File: config.mk
export PLATFORM = asap7
export DESIGN_NAME = pipe_adder
export DESIGN_NICKNAME = d
export VERILOG_FILES = /design/src/rtl/pipe_adder_pkg.sv /design/src/rtl/chunk_adder.sv /design/src/rtl/pipe_adder.sv
export SDC_FILE = /design/constraint.sdc
export NUM_CORES = 1
export LEC_CHECK = 0
export CAP_MARGIN = 40
export CORE_MARGIN = 2
export CORE_UTILIZATION = 63
export CORNER = TC
export DETAILED_ROUTE_END_ITERATION = 8
export DONT_BUFFER_PORTS = 1
export PLACE_DENSITY = 0.81
export SLEW_MARGIN = 20
export SYNTH_ARGS = -nofsm -noshare
export SYNTH_HDL_FRONTEND = slang
export SYNTH_SLANG_ARGS = --single-unit
export TNS_END_PERCENT = 30
File: constraint.sdc
# times in ps, capacitances in fF
create_clock -name clk -period 610 [get_ports clk]
set_input_delay 61 -clock clk [delete_from_list [all_inputs] [get_ports clk]]
set_output_delay 61 -clock clk [all_outputs]
set_load 10 [all_outputs]
File: src/rtl/pipe_adder_pkg.sv
// Shared FSM state type and default geometry for the chunked serial adder.
package pipe_adder_pkg;

  typedef enum logic [1:0] {
    IDLE = 2'd0,
    RUN  = 2'd1,
    DONE = 2'd2
  } state_e;

  localparam int DEF_WIDTH = 32;
  localparam int DEF_CHUNK = 4;

  // Counter width for n chunks; a single chunk still needs one bit.
  function automatic int idx_width(input int n);
    return (n > 1) ? $clog2(n) : 1;
  endfunction

endpackage

File: src/rtl/chunk_adder.sv
// Combinational CHUNK-bit adder with carry in/out; one slice of the serial add.
module chunk_adder #(
  parameter int CHUNK = 4
) (
  input  logic [CHUNK-1:0] a,
  input  logic [CHUNK-1:0] b,
  input  logic             cin,
  output logic [CHUNK-1:0] sum,
  output logic             cout
);

  assign {cout, sum} = (CHUNK+1)'(a) + (CHUNK+1)'(b) + (CHUNK+1)'(cin);

endmodule

File: src/rtl/pipe_adder.sv
// Multi-cycle adder/subtractor: adds CHUNK bits per cycle LSB-first, valid/ready on both sides.
// Optional signed-overflow flag enabled by defining PIPE_ADDER_OVF_EN.
module pipe_adder
  import pipe_adder_pkg::*;
#(
  parameter int WIDTH = DEF_WIDTH,
  parameter int CHUNK = DEF_CHUNK
) (
  input  logic             clk,
  input  logic             reset,
  input  logic             in_valid,
  output logic             in_ready,
  input  logic [WIDTH-1:0] a,
  input  logic [WIDTH-1:0] b,
  input  logic             cin,
  input  logic             sub,
  output logic             out_valid,
  input  logic             out_ready,
  output logic [WIDTH-1:0] sum,
  output logic             cout,
  output logic             ovf
);

  localparam int NCHUNK = WIDTH / CHUNK;
  localparam int IDXW   = idx_width(NCHUNK);
  localparam int BW     = (WIDTH > 1) ? $clog2(WIDTH) : 1;
  localparam logic [IDXW-1:0] LAST_IDX = IDXW'(NCHUNK - 1);

  if (WIDTH % CHUNK != 0) begin : g_bad_chunk
    $error("pipe_adder: WIDTH must be a multiple of CHUNK");
  end

  state_e           state_q, state_d;
  logic [IDXW-1:0]  idx_q, idx_d;
  logic             carry_q, carry_d;
  logic [WIDTH-1:0] a_q, a_d;
  logic [WIDTH-1:0] b_q, b_d;
  logic [WIDTH-1:0] sum_q, sum_d;
  logic             cout_q, cout_d;

  logic [BW-1:0]    base;
  logic [CHUNK-1:0] chunk_sum;
  logic             chunk_cout;

  assign base = BW'(32'(idx_q) * CHUNK);

  chunk_adder #(.CHUNK(CHUNK)) u_chunk (
    .a    (a_q[base +: CHUNK]),
    .b    (b_q[base +: CHUNK]),
    .cin  (carry_q),
    .sum  (chunk_sum),
    .cout (chunk_cout)
  );

`ifdef PIPE_ADDER_OVF_EN
  logic ovf_q, ovf_d;
  assign ovf = ovf_q;
`else
  assign ovf = 1'b0;
`endif

  always_comb begin
    state_d = state_q;
    idx_d   = idx_q;
    carry_d = carry_q;
    a_d     = a_q;
    b_d     = b_q;
    sum_d   = sum_q;
    cout_d  = cout_q;
`ifdef PIPE_ADDER_OVF_EN
    ovf_d   = ovf_q;
`endif
    case (state_q)
      IDLE: begin
        if (in_valid) begin
          a_d     = a;
          b_d     = sub ? ~b : b;
          carry_d = sub | cin;  // subtract is a + ~b + 1, so cin is ignored
          idx_d   = '0;
          state_d = RUN;
        end
      end
      RUN: begin
        sum_d[base +: CHUNK] = chunk_sum;
        carry_d = chunk_cout;
        idx_d   = idx_q + IDXW'(1);
        if (idx_q == LAST_IDX) begin
          cout_d  = chunk_cout;
          idx_d   = '0;
          state_d = DONE;
`ifdef PIPE_ADDER_OVF_EN
          // Top chunk carries the result sign bit.
          ovf_d = (a_q[WIDTH-1] == b_q[WIDTH-1]) & (chunk_sum[CHUNK-1] != a_q[WIDTH-1]);
`endif
        end
      end
      DONE: begin
        if (out_ready) state_d = IDLE;
      end
      default: state_d = IDLE;
    endcase
  end

  always_ff @(posedge clk) begin
    a_q <= a_d;
    b_q <= b_d;
    if (reset) begin
      state_q <= IDLE;
      idx_q   <= '0;
      carry_q <= 1'b0;
      sum_q   <= '0;
      cout_q  <= 1'b0;
`ifdef PIPE_ADDER_OVF_EN
      ovf_q   <= 1'b0;
`endif
    end else begin
      state_q <= state_d;
      idx_q   <= idx_d;
      carry_q <= carry_d;
      sum_q   <= sum_d;
      cout_q  <= cout_d;
`ifdef PIPE_ADDER_OVF_EN
      ovf_q   <= ovf_d;
`endif
    end
  end

  assign in_ready  = (state_q == IDLE);
  assign out_valid = (state_q == DONE);
  assign sum       = sum_q;
  assign cout      = cout_q;

endmodule

==> results.toml, run 1 <==
[sta]
setup_viol = 0
tightest_slew_ps = 233
hold_viol = 0
max_freq_mhz = 2070
min_period_over_period = 0.791
hold_slack_ps = 6.46
maxSlewViolCount = 0
finalWorstPathRequiredPeriod_ps = 482
max_slew_margin = 0.271
finClkSkew_ps = 5.49
fin_setup_tns_ps = 0
rsz0062_at_grt = "false"

[logic_synthesis]
syn_avg_cell_area_sq_um = 0.128
post-synth-top-area-fraction = 0.391
yosysMostFrequentCell = "DFFHQNx1"
syn-cell-area_sq_um = 76.9
postSynthCellCount = 599
synthArstFlopShare = 0
ys_seq_area_frac = 0.391
yosys.area.top_type = "DFFHQNx1"
yosys_warnings = 1
synthFlopType = "DFFHQNx1"
ys_types = 36
synthTopCellsByArea = "DFFHQNx1, NAND2x1, OA211x2"
synthTopCellsByCount = "DFFHQNx1, NAND2x1, INVx1"
synth_nets = 672
synth-seq-cells = 103

[routing]
num_vias = 4974
drt-initial-drc-count = 138
firstDrtPassIters = 4
drc = 0
wire_per_inst_um = 2.15
antenna_left = 0
wirelength_um = 1480
viasPerCell = 7.26

[floorplan]
die_w_um = 15.0
io_pins = 106
initial_utilization = 0.649
row_count = 40
dieHeight_um = 15.0
die_area_sq_um = 226
core_sq_um = 118

[grt]
grt_pass1_vias = 4629
grt_usage = 0.0775
grt_pass1_wl_um = 2310
grt_overflow = 0
grt_max_degree = 53

[clock_tree]
root_buffer = "BUFx4"
cts_resized = 0
htreeDepth = 3
clock-sinks = 103
clock_latency_ps = 67
cts_tree = "done"
cts_setup_buffers = 0
cts_buffers = 9
clkSlewWorstSetupHoldPaths_ps = 31
holdBufCountCts = 28
clk_path_buf_depth = 2

[power]
switchingPower_w = 0.000143
power.leakage_nw = 66.6
combPwrFrac = 0.261
powerDensity_nw_per_um2 = 5940
power_w = 0.000472
swShare = 0.304
clkPwrFrac = 0.223
peakVddDrop_mv = 3.58
p_int_w = 0.000328
power_frac_seq = 0.516

[setup_path]
critPathLaunchType = "flop"
crit_buf_inv = 2
cp_common_cell = "OR2x2"
cp_max_fo = 28
cp_cell_sequence = "BUFx3 -> OR2x2 -> NOR2x1 -> OR4x1 -> NAND2x1 -> OR2x2 -> AOI21x1 -> FAx1 -> INVx1 -> OA211x2"
endpoint_kind = "flop"
slowest_delay_ps = 113
cp_slowest_cell = "DFFHQNx2"
worstSetupPathType = "flop to flop"
crit_family = "simple AND/OR/NAND/NOR gates"
required_ps = 663
cp.arrival_ps = 536

[final_layout]
fin_cells = 685
fin_nets = 674
syn2layout_area_growth_pct = 3.28
utilization = 0.670
drive_gt1_frac = 0.359
diodes = 0

[placement]
place.detailed.hpwl_um = 1100
io_buffers = 0
gp_congestion = 0.573
placed_cells = 642

[outcome]
outcome = "finished clean"

[hold_path]
hold_path.class = "input port to flop"

[flow_run]
cap_viol_max_count = 0
## kinds of logic (layout without fill, tap and decap cells)
kind of cell | after synthesis | in the layout | synth area share
flops | 103 | 103 | 0.391
xor+xnor | 32 | 32 | 0.0668
other cells | 1 | 1 | 0.000569
fa+ha+maj | 4 | 4 | 0.00968
compound gates | 152 | 152 | 0.208
buf+inv | 108 | 114 | 0.0903
simple gates | 199 | 199 | 0.234
## worst reg2reg max path: stages, from the launching register on
cell,delay (ps)
DFFHQNx2,113
BUFx3,59
OR2x2,38
NOR2x1,13
OR4x1,45
NAND2x1,37
OR2x2,34
AOI21x1,13
FAx1,41
INVx1,37
OA211x2,40
## per-stage QoR
step	cell area [sq um]	setup WS, ps
after floorplan	76.9	154
after global placement	75.8	136
after detailed placement	75.8	133
after CTS	79.4	131
after global routing	79.4	109
final	79.4	128
## sequential cells by signal, indices dropped and copies added (netlist names)
register  cells
a_q          32
b_q          32
carry_q       1
cout          1
idx_q         3
state_q       2
sum          32
## cell usage in the layout (no fill, tap or decap), types with 2 or more instances in the layout
master,count
BUFx3,6
FAx1,3
XNOR2x2,16
BUFx4,9
OR2x2,3
OA222x2,2
OR3x1,13
AO22x2,2
INVx1,62
INVx3,2
AND3x1,15
AND2x2,24
DFFHQNx1,102
OR3x2,9
OA211x2,51
BUFx2,30
NAND2x1,81
AOI21x1,4
AO21x1,51
XOR2x2,16
NOR2x1,36
OA21x2,38
AND4x1,9
OR4x1,5
## worst paths after layout
kind                                             from                     to  slack (ps)  depth (start not counted)
worst min register to register       a_q[8]$_DFFE_PP_       a_q[8]$_DFFE_PP_          64                          2
worst min-delay path                            reset  idx_q[1]$_SDFFE_PP0P_           6                          2
worst max register to register  idx_q[1]$_SDFFE_PP0P_   sum[15]$_SDFFE_PP0P_         128                         10
worst max-delay path            idx_q[1]$_SDFFE_PP0P_   sum[15]$_SDFFE_PP0P_         128                         10
## power groups by stage
stage          logic (W)  registers [W]  clock network (W)
3_3_place_gp    0.000118       0.000252                  0
4_1_cts         0.000123       0.000244           0.000106
6_report        0.000123       0.000243           0.000105
5_1_grt         0.000129       0.000245           0.000112
2_1_floorplan   0.000114       0.000249                  0
3_5_place_dp    0.000119       0.000252                  0
## area by class of cell
| cell class | count | area, sq um |
|---|---|---|
| timing repair buffer | 34 | 2.57 |
| tap | 80 | 2.33 |
| sequential | 103 | 30.0 |
| clock inverter | 2 | 0.175 |
| tie | 1 | 0.0437 |
| multi-input combinational | 387 | 39.8 |
| inverter | 65 | 2.99 |
| fill | 611 | 39.0 |
| clock buffer | 13 | 1.39 |
## per-layer routing
metal / part of all wire / wire (um) / GRT usage
M5: 0.056 / 82 / 0.0330
M4: 0.14 / 207 / 0.0460
M7: 0 / 0 / 0
M3: 0.45 / 659 / 0.142
M6: 0 / 0 / 0
M2: 0.36 / 527 / 0.161
Power figures use the tool's default switching activity.
==> run 2: changes to the inputs <==
==> constraint.sdc (replaced) <==
# times in ps, capacitances in fF
create_clock -name clk -period 495 [get_ports clk]
set_input_delay 49.5 -clock clk [delete_from_list [all_inputs] [get_ports clk]]
set_output_delay 49.5 -clock clk [all_outputs]
set_load 10 [all_outputs]
==> run 2 against run 1 <==
Compared with the run above:
- setup slack worse by 86 ps
- largest power group unchanged
- largest cell class unchanged
- flip-flop and latch count stayed put
- via count increased by 4.7%
- power rose by 32%
- first-iteration DRC count is 36% higher
- clock-buffer cell count shrank 1
- register-to-register slack worse by 86 ps
- combinational power rose by 34%
==> results.toml, run 2 (synthesized netlist as in run 1, its figures left out) <==
[grt]
grt_pass1_vias = 4861
grt_max_degree = 55
grt_overflow = 0
grt_usage = 0.0812
grt_pass1_wl_um = 2420

[power]
peakVddDrop_mv = 5.35
powerDensity_nw_per_um2 = 7480
power.leakage_nw = 70.6

[setup_path]
critPathLaunchType = "flop"
r2r-end = "sum[21]$_SDFFE_PP0P_"
endpoint_kind = "flop"
crit_start = "idx_q[0]$_SDFFE_PP0P_"
r2r_cells = 8
worstSetupPathType = "flop to flop"
cp_max_fo = 15
required_ps = 558
cp.arrival_ps = 517
worstReg2RegStart = "idx_q[0]$_SDFFE_PP0P_"
r2r_setup_slack_ps = 41

[final_layout]
diodes = 0
drive_gt1_frac = 0.398
utilization = 0.701
fin_nets = 712
syn2layout_area_growth_pct = 7.93
final_common_cell = "DFFHQNx1"
final_cell_mix = "DFFHQNx1, NAND2x1, BUFx2"

[routing]
drt-initial-drc-count = 187
drc = 0
antenna_left = 0
firstDrtPassIters = 4
wire_per_inst_um = 2.13
wirelength_um = 1540
viasPerCell = 7.19
num_vias = 5209

[floorplan]
die_w_um = 15.0
io_pins = 106
core_sq_um = 118
initial_utilization = 0.649
die_area_sq_um = 226
row_count = 40
dieHeight_um = 15.0

[hold_path]
hold_path.class = "input port to flop"
holdCritStartpoint = "b[31]"
holdPathStages = 3
min_to = "b_q[31]$_DFFE_PP_"

[clock_tree]
clock-sinks = 103
clkSlewWorstSetupHoldPaths_ps = 31
cts_resized = 0
cts_tree = "done"
clk_path_buf_depth = 2
htreeDepth = 3
cts_buffers = 9
clock_latency_ps = 68
root_buffer = "BUFx4"
cts_setup_buffers = 0

[sta]
setup_slack_ps = 41.2
hold_viol = 0
tightest_slew_ps = 227
rsz0062_at_grt = "false"
fin_setup_tns_ps = 0
finalWorstPathRequiredPeriod_ps = 454
max_freq_mhz = 2200
setup_viol = 0
maxSlewViolCount = 0
finClkSkew_ps = 5.13
min_period_over_period = 0.917
max_slew_margin = 0.292
hold_slack_ps = 3.57

[outcome]
outcome = "finished clean"

[placement]
gp_congestion = 0.571
pre_cts_slack_ps = 48.6
io_buffers = 0
place.detailed.hpwl_um = 1110

[flow_run]
cap_viol_max_count = 0
[run 2: cell count changes in the layout (fill, tap and decap cells not counted)]
cell          previous run  this run
BUFx2                   30        64
BUFx24                   0         1
BUFx3                    6         7
BUFx6f                   0         1
CKINVDCx6p67             0         1
INVx3                    2         3
[run 2: area by class of cell]
type                    instances  area (sq um)
clock buffers                  12          1.68
clock inverters                 4         0.598
fillers                       563          35.4
inverters                      65          2.99
multi-input cells             387          39.8
flip-flops and latches        103          30.0
well taps                      80          2.33
tie cells                       1        0.0437
repair buffers                 72          5.42
[run 2: where the power goes]
part	switching (W)	leakage [nW]	internal (W)
sequential	0.0000178	23.3	0.000282
combinational	0.0000847	44.6	0.0000806
clock	0.0000859	2.69	0.0000700
[run 2: stage by stage]
stage	cells	area (sq um)	power (W)
detailed placement	644	76.0	0.000460
global route	724	82.9	0.000638
CTS	721	82.7	0.000621
finish	724	82.9	0.000621
global placement	644	76.0	0.000458
floorplan	599	76.9	0.000447
[run 2: worst max path at each step]
stage / endpoint / slack (ps)
finish: sum[21]$_SDFFE_PP0P_ / 41
CTS: sum[21]$_SDFFE_PP0P_ / 43
detailed placement: sum[21]$_SDFFE_PP0P_ / 49
floorplan: sum[13]$_SDFFE_PP0P_ / 39
global route: sum[29]$_SDFFE_PP0P_ / 24
global placement: sum[25]$_SDFFE_PP0P_ / 56
[run 2: per-layer routing]
metal,vias to the layer above,part of all wire,wire length [um],global-route usage
M1,2051,-,-,-
M2,2729,0.36,559,0.173
M3,357,0.45,695,0.150
M4,72,0.13,196,0.0377
M5,0,0.060,92,0.0381
M6,0,0,0,0
M7,-,0,0,0
[run 2: worst max-delay path, stage by stage (launching register included)]
cell and delay (ps):
DFFHQNx1 72, BUFx3 40, OA211x2 46, OR3x1 31, NAND2x1 18, FAx1 19
INVx1 22, FAx1 137, OA211x2 60
[run 2: what timing repair did]
item / CTS / global route
setup endpoints to repair: 0 / 0
endpoints found under the hold margin: 35 / 3
hold buffers: 61 / 3
